<file path="config.mk">
export PLATFORM = asap7
export DESIGN_NAME = icache_controller_flat
export DESIGN_NICKNAME = d
export VERILOG_FILES = /design/src/rtl/icache_controller_pkg.sv /design/src/rtl/icache_controller_if.sv /design/src/rtl/icache_controller_storage.sv /design/src/rtl/icache_controller.sv /design/src/flat_wrapper.sv
export SDC_FILE = /design/constraint.sdc
export NUM_CORES = 2
export LEC_CHECK = 0
export BUFFER_PORTS_ARGS = -buffer_cell BUFx2_ASAP7_75t_R
export CAP_MARGIN = 20
export CORE_ASPECT_RATIO = 0.75
export CORE_UTILIZATION = 60
export CORNER = BC
export DETAILED_ROUTE_END_ITERATION = 8
export PLACE_DENSITY_LB_ADDON = 0.12
export SYNTH_ARGS = -nofsm -noshare
export SYNTH_HDL_FRONTEND = slang
export SYNTH_HIERARCHICAL = 1
export SYNTH_MINIMUM_KEEP_SIZE = 0
export SYNTH_SLANG_ARGS = --single-unit
</file>
<file path="constraint.sdc">
# times in ps, capacitances in fF
create_clock -name i_clock -period 640 [get_ports i_clock]
set_input_delay 96 -clock i_clock [delete_from_list [all_inputs] [get_ports i_clock]]
set_output_delay 96 -clock i_clock [all_outputs]
set_load 5 [all_outputs]
</file>
<file path="src/rtl/icache_controller_pkg.sv">
// -----------------------------------------------------------------------------
// icache_controller_pkg
// Shared geometry, types and helpers for the direct-mapped instruction cache.
// Address layout (byte address): { tag | index | word select | byte (2 bits) }.
// No ports (package).
// -----------------------------------------------------------------------------
package icache_controller_pkg;

    localparam int ADDR_WIDTH  = 32;
    localparam int INST_WIDTH  = 32;
    localparam int BLOCKS      = 4;    // instructions per line, power of 2
    localparam int SETS        = 16;   // lines in the cache, power of 2

    localparam int WORD_BITS   = $clog2(BLOCKS);
    localparam int OFFSET_BITS = $clog2(BLOCKS * 4);
    localparam int INDEX_BITS  = $clog2(SETS);
    localparam int TAG_BITS    = ADDR_WIDTH - OFFSET_BITS - INDEX_BITS;

    typedef logic [TAG_BITS-1:0]   tag_t;
    typedef logic [INDEX_BITS-1:0] index_t;
    typedef logic [WORD_BITS-1:0]  word_sel_t;
    typedef logic [INST_WIDTH-1:0] inst_t;
    typedef inst_t [BLOCKS-1:0]    line_t;

    localparam word_sel_t LAST_WORD = word_sel_t'(BLOCKS - 1);

    typedef enum logic [1:0] {
        IDLE,
        FILL,
        UPDATE
    } state_t;

    // Word-aligned memory address of one word inside a line.
    function automatic logic [ADDR_WIDTH-1:0] word_addr(tag_t tag, index_t index, word_sel_t sel);
        return {tag, index, sel, 2'b00};
    endfunction

endpackage

</file>
<file path="src/rtl/icache_controller_if.sv">
// -----------------------------------------------------------------------------
// icache_controller_if
// Fetch-side bus between the IF stage (master) and the instruction cache
// (slave).
//   addr : byte address of the requested instruction (master -> slave)
//   re   : read request                              (master -> slave)
//   inst : whole line containing addr                (slave -> master)
//   busy : request not served this cycle             (slave -> master)
// -----------------------------------------------------------------------------
interface icache_controller_if;
    import icache_controller_pkg::*;

    logic [ADDR_WIDTH-1:0] addr;
    logic                  re;
    line_t                 inst;
    logic                  busy;

    modport master (output addr, output re, input inst, input busy);
    modport slave  (input addr, input re, output inst, output busy);

endinterface

</file>
<file path="src/rtl/icache_controller_storage.sv">
// -----------------------------------------------------------------------------
// icache_controller_storage
// Tag, valid and data arrays of the cache.
//   clk, rst_n   : clock, asynchronous active-low reset (clears valid bits only)
//   rd_index     : combinational read port index
//   rd_valid/rd_tag/rd_line : contents of line rd_index
//   wr_en        : write tag and data of line wr_index at the next edge
//   set_valid    : together with wr_en, mark line wr_index valid
//   inv_all      : clear every valid bit at the next edge (wins over set_valid)
// -----------------------------------------------------------------------------
module icache_controller_storage
    import icache_controller_pkg::*;
(
    input  logic   clk,
    input  logic   rst_n,
    input  index_t rd_index,
    output logic   rd_valid,
    output tag_t   rd_tag,
    output line_t  rd_line,
    input  logic   wr_en,
    input  index_t wr_index,
    input  tag_t   wr_tag,
    input  line_t  wr_line,
    input  logic   set_valid,
    input  logic   inv_all
);

    logic [SETS-1:0] valid;
    tag_t            tag_mem  [SETS];
    line_t           data_mem [SETS];

    // NOTE: sequential state is always assigned with <= so every flop samples
    // the pre-edge values regardless of statement order.
    always_ff @(posedge clk or negedge rst_n) begin
        if (!rst_n) begin
            valid <= '0;
        end else if (inv_all) begin
            valid <= '0;
        end else if (wr_en && set_valid) begin
            valid[wr_index] <= 1'b1;
        end
    end

    // NOTE: tag and data arrays carry no reset; the valid bits alone decide
    // whether their contents mean anything, which keeps them plain RAM.
    always_ff @(posedge clk) begin
        if (wr_en) begin
            tag_mem[wr_index]  <= wr_tag;
            data_mem[wr_index] <= wr_line;
        end
    end

    assign rd_valid = valid[rd_index];
    assign rd_tag   = tag_mem[rd_index];
    assign rd_line  = data_mem[rd_index];

endmodule

</file>
<file path="src/rtl/icache_controller.sv">
// -----------------------------------------------------------------------------
// icache_controller
// Direct-mapped instruction cache. Hits are served in the request cycle;
// a miss fills the line word by word from instruction memory, installs it in
// one extra cycle and then returns to lookup.
//   i_clock, i_reset : clock, asynchronous active-low reset
//   cacheBus         : fetch bus, slave side (addr/re in, inst/busy out)
//   o_mem_addr       : word-aligned memory read address
//   o_mem_re         : memory read request, held until i_mem_ack
//   i_mem_rdata      : memory read data, valid with i_mem_ack
//   i_mem_ack        : memory read completes this cycle
//   i_invalidate     : one-cycle pulse, invalidate the whole cache
// -----------------------------------------------------------------------------
module icache_controller
    import icache_controller_pkg::*;
(
    input  logic                  i_clock,
    input  logic                  i_reset,
    icache_controller_if.slave    cacheBus,
    output logic [ADDR_WIDTH-1:0] o_mem_addr,
    output logic                  o_mem_re,
    input  inst_t                 i_mem_rdata,
    input  logic                  i_mem_ack,
    input  logic                  i_invalidate
);

    state_t    state_q, state_d;
    word_sel_t cnt_q;
    logic      inv_pending_q;
    tag_t      cap_tag_q;
    index_t    cap_index_q;
    line_t     line_buf_q;

    tag_t      req_tag;
    index_t    req_index;
    logic      unused_offset;

    logic      rd_valid;
    tag_t      rd_tag;
    line_t     rd_line;
    logic      hit;

    logic      busy;
    logic      start_fill;
    logic      word_done;
    logic      last_word;
    logic      install;
    logic      set_valid;
    logic      inv_all;

    assign req_tag       = cacheBus.addr[ADDR_WIDTH-1 -: TAG_BITS];
    assign req_index     = cacheBus.addr[OFFSET_BITS +: INDEX_BITS];
    assign unused_offset = ^cacheBus.addr[OFFSET_BITS-1:0];

    icache_controller_storage u_storage (
        .clk       (i_clock),
        .rst_n     (i_reset),
        .rd_index  (req_index),
        .rd_valid  (rd_valid),
        .rd_tag    (rd_tag),
        .rd_line   (rd_line),
        .wr_en     (install),
        .wr_index  (cap_index_q),
        .wr_tag    (cap_tag_q),
        .wr_line   (line_buf_q),
        .set_valid (set_valid),
        .inv_all   (inv_all)
    );

    assign hit = rd_valid && (rd_tag == req_tag);

    always_ff @(posedge i_clock or negedge i_reset) begin
        if (!i_reset) begin
            state_q <= IDLE;
        end else begin
            state_q <= state_d;
        end
    end

    // NOTE: every output of this block gets a default before the case, so no
    // path leaves a signal unassigned and no latch is inferred.
    always_comb begin
        state_d    = state_q;
        busy       = 1'b1;
        start_fill = 1'b0;
        word_done  = 1'b0;
        last_word  = 1'b0;
        install    = 1'b0;
        set_valid  = 1'b0;
        inv_all    = 1'b0;
        unique case (state_q)
            IDLE: begin
                // Lookup sees the valid bits from before a same-cycle invalidate.
                busy       = cacheBus.re && !hit;
                start_fill = cacheBus.re && !hit;
                inv_all    = i_invalidate;
                if (start_fill) begin
                    state_d = FILL;
                end
            end
            FILL: begin
                if (i_mem_ack) begin
                    word_done = 1'b1;
                    if (cnt_q == LAST_WORD) begin
                        last_word = 1'b1;
                        state_d   = UPDATE;
                    end
                end
            end
            UPDATE: begin
                // An invalidate seen during the fill still installs the data,
                // but leaves the whole cache (this line included) invalid.
                install   = 1'b1;
                inv_all   = inv_pending_q || i_invalidate;
                set_valid = !(inv_pending_q || i_invalidate);
                state_d   = IDLE;
            end
            default: state_d = IDLE;
        endcase
    end

    always_ff @(posedge i_clock or negedge i_reset) begin
        if (!i_reset) begin
            cnt_q         <= '0;
            o_mem_re      <= 1'b0;
            o_mem_addr    <= '0;
            inv_pending_q <= 1'b0;
        end else begin
            if (start_fill) begin
                cnt_q         <= '0;
                o_mem_re      <= 1'b1;
                o_mem_addr    <= word_addr(req_tag, req_index, '0);
                inv_pending_q <= 1'b0;
            end
            if (state_q == FILL && i_invalidate) begin
                inv_pending_q <= 1'b1;
            end
            if (word_done) begin
                if (last_word) begin
                    cnt_q    <= '0;
                    o_mem_re <= 1'b0;
                end else begin
                    // Request stays up, so the next word can be acked at once.
                    cnt_q      <= cnt_q + 1'b1;
                    o_mem_addr <= word_addr(cap_tag_q, cap_index_q, word_sel_t'(cnt_q + 1'b1));
                end
            end
            if (install) begin
                inv_pending_q <= 1'b0;
            end
        end
    end

    // Captured address and line buffer are fully rewritten by every fill.
    always_ff @(posedge i_clock) begin
        if (start_fill) begin
            cap_tag_q   <= req_tag;
            cap_index_q <= req_index;
        end
        if (word_done) begin
            line_buf_q[cnt_q] <= i_mem_rdata;
        end
    end

    assign cacheBus.busy = busy;
    assign cacheBus.inst = rd_line;

endmodule

</file>
<file path="src/flat_wrapper.sv">
// flat-port wrapper written by rule: the top's interface ports become plain ports
module icache_controller_flat import icache_controller_pkg::*;
  (i_clock, i_reset, o_mem_addr, o_mem_re, i_mem_rdata, i_mem_ack, i_invalidate, cacheBus_addr, cacheBus_re, cacheBus_inst, cacheBus_busy);
  icache_controller_if cacheBus_i ();
  input  logic i_clock;
  input  logic i_reset;
  output logic [ADDR_WIDTH-1:0] o_mem_addr;
  output logic o_mem_re;
  input  inst_t i_mem_rdata;
  input  logic i_mem_ack;
  input  logic i_invalidate;
  input wire logic [$bits(cacheBus_i.addr)-1:0] cacheBus_addr;
  input wire logic [$bits(cacheBus_i.re)-1:0] cacheBus_re;
  output wire logic [$bits(cacheBus_i.inst)-1:0] cacheBus_inst;
  output wire logic [$bits(cacheBus_i.busy)-1:0] cacheBus_busy;
  assign cacheBus_i.addr = cacheBus_addr;
  assign cacheBus_i.re = cacheBus_re;
  assign cacheBus_inst = cacheBus_i.inst;
  assign cacheBus_busy = cacheBus_i.busy;
  icache_controller u_core (.i_clock(i_clock), .i_reset(i_reset), .cacheBus(cacheBus_i), .o_mem_addr(o_mem_addr), .o_mem_re(o_mem_re), .i_mem_rdata(i_mem_rdata), .i_mem_ack(i_mem_ack), .i_invalidate(i_invalidate));
endmodule
</file>
=== After elaboration in Yosys (flattened, before gate mapping) ===
Memories as Yosys holds them, arrays and structs flattened.
Index checks and enable logic that the tools add are counted.

* Mux-type cells: 37
* Equality and inequality tests: 7
* Bitwise operators: 1
* Magnitude comparators: 5
* Reductions and logical operators: 14
* $add $sub $neg: 1

{| class="wikitable"
|+ Operator list
! kind !! number
|-
| $bwmux 128 || 1
|-
| $mux 32 || 4
|-
| $demux 32 s2 || 1
|-
| $mux 16 || 2
|-
| $eq 24x24->1 || 1
|-
| $mux 1 || 19
|-
| $or 16x16->16 || 1
|-
| $mux 2 || 6
|-
| $lt 4x5->1 const B || 2
|-
| $logic_and 1x1->1 || 6
|-
| $bmux 1 s4 || 1
|-
| $demux 1 s4 || 1
|-
| $eq 2x2->1 const B || 2
|-
| $ge 4x1->1 const B || 1
|-
| $ne 2x1->1 const B || 2
|-
| $pmux 2 s2 || 1
|-
| $reduce_bool 2->1 || 2
|-
| $lt 2x3->1 const B || 1
|-
| $reduce_and 3->1 || 1
|-
| $reduce_bool 3->1 || 1
|-
| $add 2x1->2 const B || 1
|-
| $eq 2x1->1 const B || 1
|-
| $ge 2x1->1 const B || 1
|-
| $logic_not 1->1 || 2
|-
| other kinds (4) || 4
|}

* Input bits: 69
* Bits in registers: 210
* Output and inout port bits: 162
* Memory bits (writable): 2432
* Memories kept: 2
* Word-level logic and storage cells: 79

{| class="wikitable"
|+ Memory list
! memory !! depth !! bits a word !! rd ports !! clocked after memory_dff !! write ports !! line !! source
|-
| u_core.u_storage.data_mem || 16 || 128 || 1 || 0 || 1 || icache_controller_storage.sv:30 || <nowiki>line_t data_mem [SETS];</nowiki>
|-
| u_core.u_storage.tag_mem || 16 || 24 || 1 || 0 || 1 || icache_controller_storage.sv:29 || <nowiki>tag_t tag_mem [SETS];</nowiki>
|}

=== Depth between registers and ports, before layout ===
* Depth after elaboration: 9
* Gate-level depth with buffers: 16
* Mapped depth without buffers: 11

=== Hierarchy ===
Netlist, hierarchy kept.

{| class="wikitable"
|+ By module, submodules not included
! module !! times used !! cells an instance !! area each (µm²) !! seq. area each (µm²)
|-
| icache_controller_storage || 1 || 12540 || 1607.635 || 715.236
|-
| icache_controller || 1 || 863 || 113.797 || 59.895
|}

=== Worst setup path before layout ===
OpenSTA, ideal clock, no wires.

* Path kind: input-to-output
* Start: input cacheBus_addr[6]
* End: output cacheBus_busy
* Buffers on the path: 3
* Data required time: 544.0 ps
* Arrival: 374.4 ps
* Slack: 169.6 ps
* Cell stages on the path: 12
* Cell sequence: INVx1 -> AND2x2 -> BUFx2 -> BUFx2 -> BUFx2 -> AO21x1 -> OA33x2 -> XOR2x2 -> OR4x1 -> OR5x1 -> OR3x2 -> AO21x1

* Word-level cells in the longest chain between the ends: 6
* Elaborated cells between the ends (all ways): 8
* Those cells by class: eq/ne: 1; mux: 3; reduce/logical: 3; memory: 1

{| class="wikitable"
|+ RTL lines
! what !! line !! source
|-
| start, declared || flat_wrapper.sv:12 || <nowiki>input wire logic [$bits(cacheBus_i.addr)-1:0] cacheBus_addr;</nowiki>
|-
| $mem_v2 16x24 || n/a ||
|-
| via u_core.rd_tag[8] || icache_controller.sv:39 || <nowiki>tag_t rd_tag;</nowiki>
|-
| $eq 24x24->1 || icache_controller.sv:70 || <nowiki>assign hit = rd_valid && (rd_tag == req_tag);</nowiki>
|-
| $logic_and 1x1->1 || icache_controller.sv:70 ||
|-
| $logic_not 1->1 || icache_controller.sv:94 || <nowiki>busy = cacheBus.re && !hit;</nowiki>
|-
| $logic_and 1x1->1 || icache_controller.sv:94 ||
|-
| $mux 1 || icache_controller.sv:91 || <nowiki>unique case (state_q)</nowiki>
|-
| end, declared || flat_wrapper.sv:15 || <nowiki>output wire logic [$bits(cacheBus_i.busy)-1:0] cacheBus_busy;</nowiki>
|}

The timed path passes the listed nets, and every way through them passes these cells. The select of a mux whose other input is x is not followed.

=== Worst setup path in the final report ===
* Start: input cacheBus_addr[4]
* End: output cacheBus_inst[89]

* Word-level cells in the longest chain between the ends: 1

{| class="wikitable"
|+ RTL lines
! what !! line !! source
|-
| $mem_v2 16x128 || n/a ||
|-
| end, declared || flat_wrapper.sv:14 || <nowiki>output wire logic [$bits(cacheBus_i.inst)-1:0] cacheBus_inst;</nowiki>
|}

No other way between the ends.

==> run metrics <==
synthesis warning total 34; crit-path leading delay family buffers and inverters; final wirelength 40.7 mm; vias in the first global route 101000; area leader, netlist DFFHQNx1; Buf+Inv Stages, Crit Path 4; FILL cells 14000; Rows 171; worst r2r src u_core/u_storage/tag_mem[7][23]; DR pass1 iterations 5; # setup viols final 14; failing checks max-slew violations, negative setup slack; crit path DAT 623 ps; Final Util 0.615; crit-path cells BUFx8 -> BUFx6f -> BUFx6f -> OA211x2 -> OR4x1 -> AND3x1 -> BUFx2; dpl cells 13200; M4 Wirelength 4.66 mm; Final WS setup -79.1 ps; Tot GR Track Use 0.152; M3 wire length 19.8 mm; FF+latch area 775 um2; worst path required time 544 ps; # nets final 12900; root buffer cell BUFx16f; global-route wire length before repair 59.2 mm; clock share of power 0.278; antenna cells 0; Post-DP HPWL 23.6 mm; Clock Latency Late Sink 101 ps; final number of max-transition violations 152; status finished, violations left; max incr delay on CP 121 ps; final hold vios 0; CP max stage cell OA211x2; die area 3090 um2; Top-Level Pins 231; Peak supply drop 0.00443 V; crit-path most repeated cell BUFx6f; Starting Density 0.604; drt wl/cell 3.03 um; FMAX 1.39 GHz; Yosys cell types 42; final period utilization 1.12; Reg2Reg Depth 10; clock skew 12.8 ps; Syn-to-layout area delta 1.97%; Die Wd 63.8 um; Syn Inst Count 13400; synthesized area 1720 um2; syn avg cell area 0.128 um2; crit start category primary input; most frequent cells in the layout AO21x1 (2709), DFFHQNx1 (2588), NOR2x1 (2545), NAND2x1 (1159), INVx1 (1075); synth top area cells DFFHQNx1 (44%), AO21x1 (14%), NOR2x1 (13%); sw frac 0.287; largest net degree at the start of global routing 136; DR iter-0 viols 3235; clock-pin slew on the worst setup and hold paths 15 ps; vias per cell 8.48; top cell type's share of synthesized area 0.438; CTS tree built; worst-path fanout max 115; crit path from cacheBus_addr[4]; Worst path depth 7; #FFs+latches synth 2642; post-synthesis sequential area ratio 0.450; Detail Route Antenna Nets 0; Period minus WS final 719 ps; core area 2850 um2; measured slew at the worst slew-check pin 510 ps; min-delay src cacheBus_addr[17]; internal cell power 14.3 mW; Slew headroom -0.595; P_sw 5.75 mW; DIE HEIGHT 48.4 um; CP endpoint kind output pin; max-cap viol count 0; GRT overflow 0; # clock sinks 2642; share of cells above drive strength 1 0.174; area of the multi-input gates 798 um2; fin cells 13500; DR DRC count 0; Via Count 114000; Hold Path Class primary input to register; port bufs 226; Num CTS Buffers 138; Sequential Power Share 0.481; wire length on M2 15.5 mm; post_cts resized 0; Critical Setup Path Class primary input to output pin; Cells on Worst Hold Path 3; most common cell after layout, fill and taps aside AO21x1; cell area power density 11400 nW/um2; clk buf depth 4; Combinational Power Share 0.241; LEAKAGE 1130 nW; H-tree levels 4; Placer Congestion 0.569; RSZ-0062 raised after global routing no
sequential cells by signal (all words and copies together), names as in the netlist:
name / count
u_core/o_mem_re: 1
u_core/state_q: 2
u_core/u_storage/valid: 16
u_core/o_mem_addr: 32
u_core/cnt_q: 2
u_core/u_storage/data_mem: 2048
u_core/cap_index_q: 4
u_core/u_storage/tag_mem: 384
u_core/cap_tag_q: 24
u_core/line_buf_q: 128
u_core/inv_pending_q: 1
what timing repair did:
action,in CTS,in global routing
setup buffers,0,0
hold buffers,3,0
endpoints found under the hold margin,3,0
metal layers:
| metal | global-route usage | share of wire | vias up |
|---|---|---|---|
| M2 | 0.367 | 0.38 | 63000 |
| M4 | 0.0321 | 0.11 | 589 |
| M7 | 0 | 0 | - |
| M3 | 0.319 | 0.49 | 7499 |
| M5 | 0.0197 | 0.020 | 2 |
| M1 | - | - | 43100 |
| M6 | 0 | 0 | 0 |
worst reg2reg max path, stage delays in order (launching register included):
cell	delay, ps
DFFHQNx1	44
NAND2x1	7
OA211x2	31
OR5x1	33
AND3x1	19
XOR2x2	22
OR4x1	31
OR5x1	40
OA31x2	48
NOR2x1	70
AO221x1	37
area by class of cell:
type,instances,share of cell area
clock buffer,208,0.0408
clock inverter,27,0.00143
inverter,1079,0.0271
multi-input combinational,8472,0.455
sequential,2642,0.442
tap,515,0.00856
tie,54,0.00135
timing repair buffer,465,0.0246
synth_stat cells:
master	n
INVx2	1
AND2x4	2
BUFx4f	77
AND4x1	7
AND3x1	80
NOR2x1	2546
AO21x1	2709
OR3x1	98
OAI21x1	52
OA221x2	11
AOI211x1	82
AO33x2	69
XNOR2x2	1
NAND3x1	1
NAND2x1	1162
AO32x1	3
AO21x2	1
OA22x2	1
AOI21x1	15
NOR2x2	1
OR3x2	1
OA21x2	69
OA31x2	1
OA222x2	1
BUFx3	284
OR5x1	15
NAND2x2	1
DFFASRHQNx1	54
AND2x2	170
OA33x2	96
OA211x2	955
OR4x1	140
BUFx2	762
INVx3	2
BUFx12f	6
TIEHIx1	2
INVx1	1076
DFFHQNx1	2588
XOR2x2	19
OR2x2	139
BUFx6f	79
AO221x1	24
metrics by stage:
step	hold slack, ps	area [um2]	setup TNS [ps]	power, mW	setup slack [ps]
after global routing	14.0	1760	0	20.5	20.5
after floorplan	38.2	1720	0	14.2	170
after global placement	39.3	1680	0	14.6	37.1
after CTS	0.506	1750	0	20.0	43.4
after detailed placement	39.7	1680	0	14.6	43.9
final	19.8	1760	-781	20.0	-79.1
cell families after synthesis:
kind of cell,share of synthesized area
flip-flops,0.450
buffers and inverters,0.0870
AND/OR/NAND/NOR,0.223
XOR/XNOR,0.00186
AO/OA/AOI/OAI,0.237
other,0.0000508
final timing paths:
check | slack (ps) | end
min in group asynchronous | 29 | u_core/o_mem_addr[20]
min reg2reg | 40 | u_core/u_storage/valid[0]
max | -79 | cacheBus_inst[89]
max reg2reg | 243 | u_core/o_mem_addr[13]
max in group asynchronous | 562 | u_core/o_mem_addr[13]
min | 20 | u_core/cap_tag_q[9]
power groups by stage:
stage	registers [mW]	logic, mW	clock network [mW]
floorplan	9.78	4.40	0
global placement	9.86	4.71	0
detailed placement	9.88	4.76	0
CTS	9.65	4.79	5.57
global route	9.70	5.04	5.74
finish	9.65	4.83	5.57
Power figures use the tool's default switching activity.
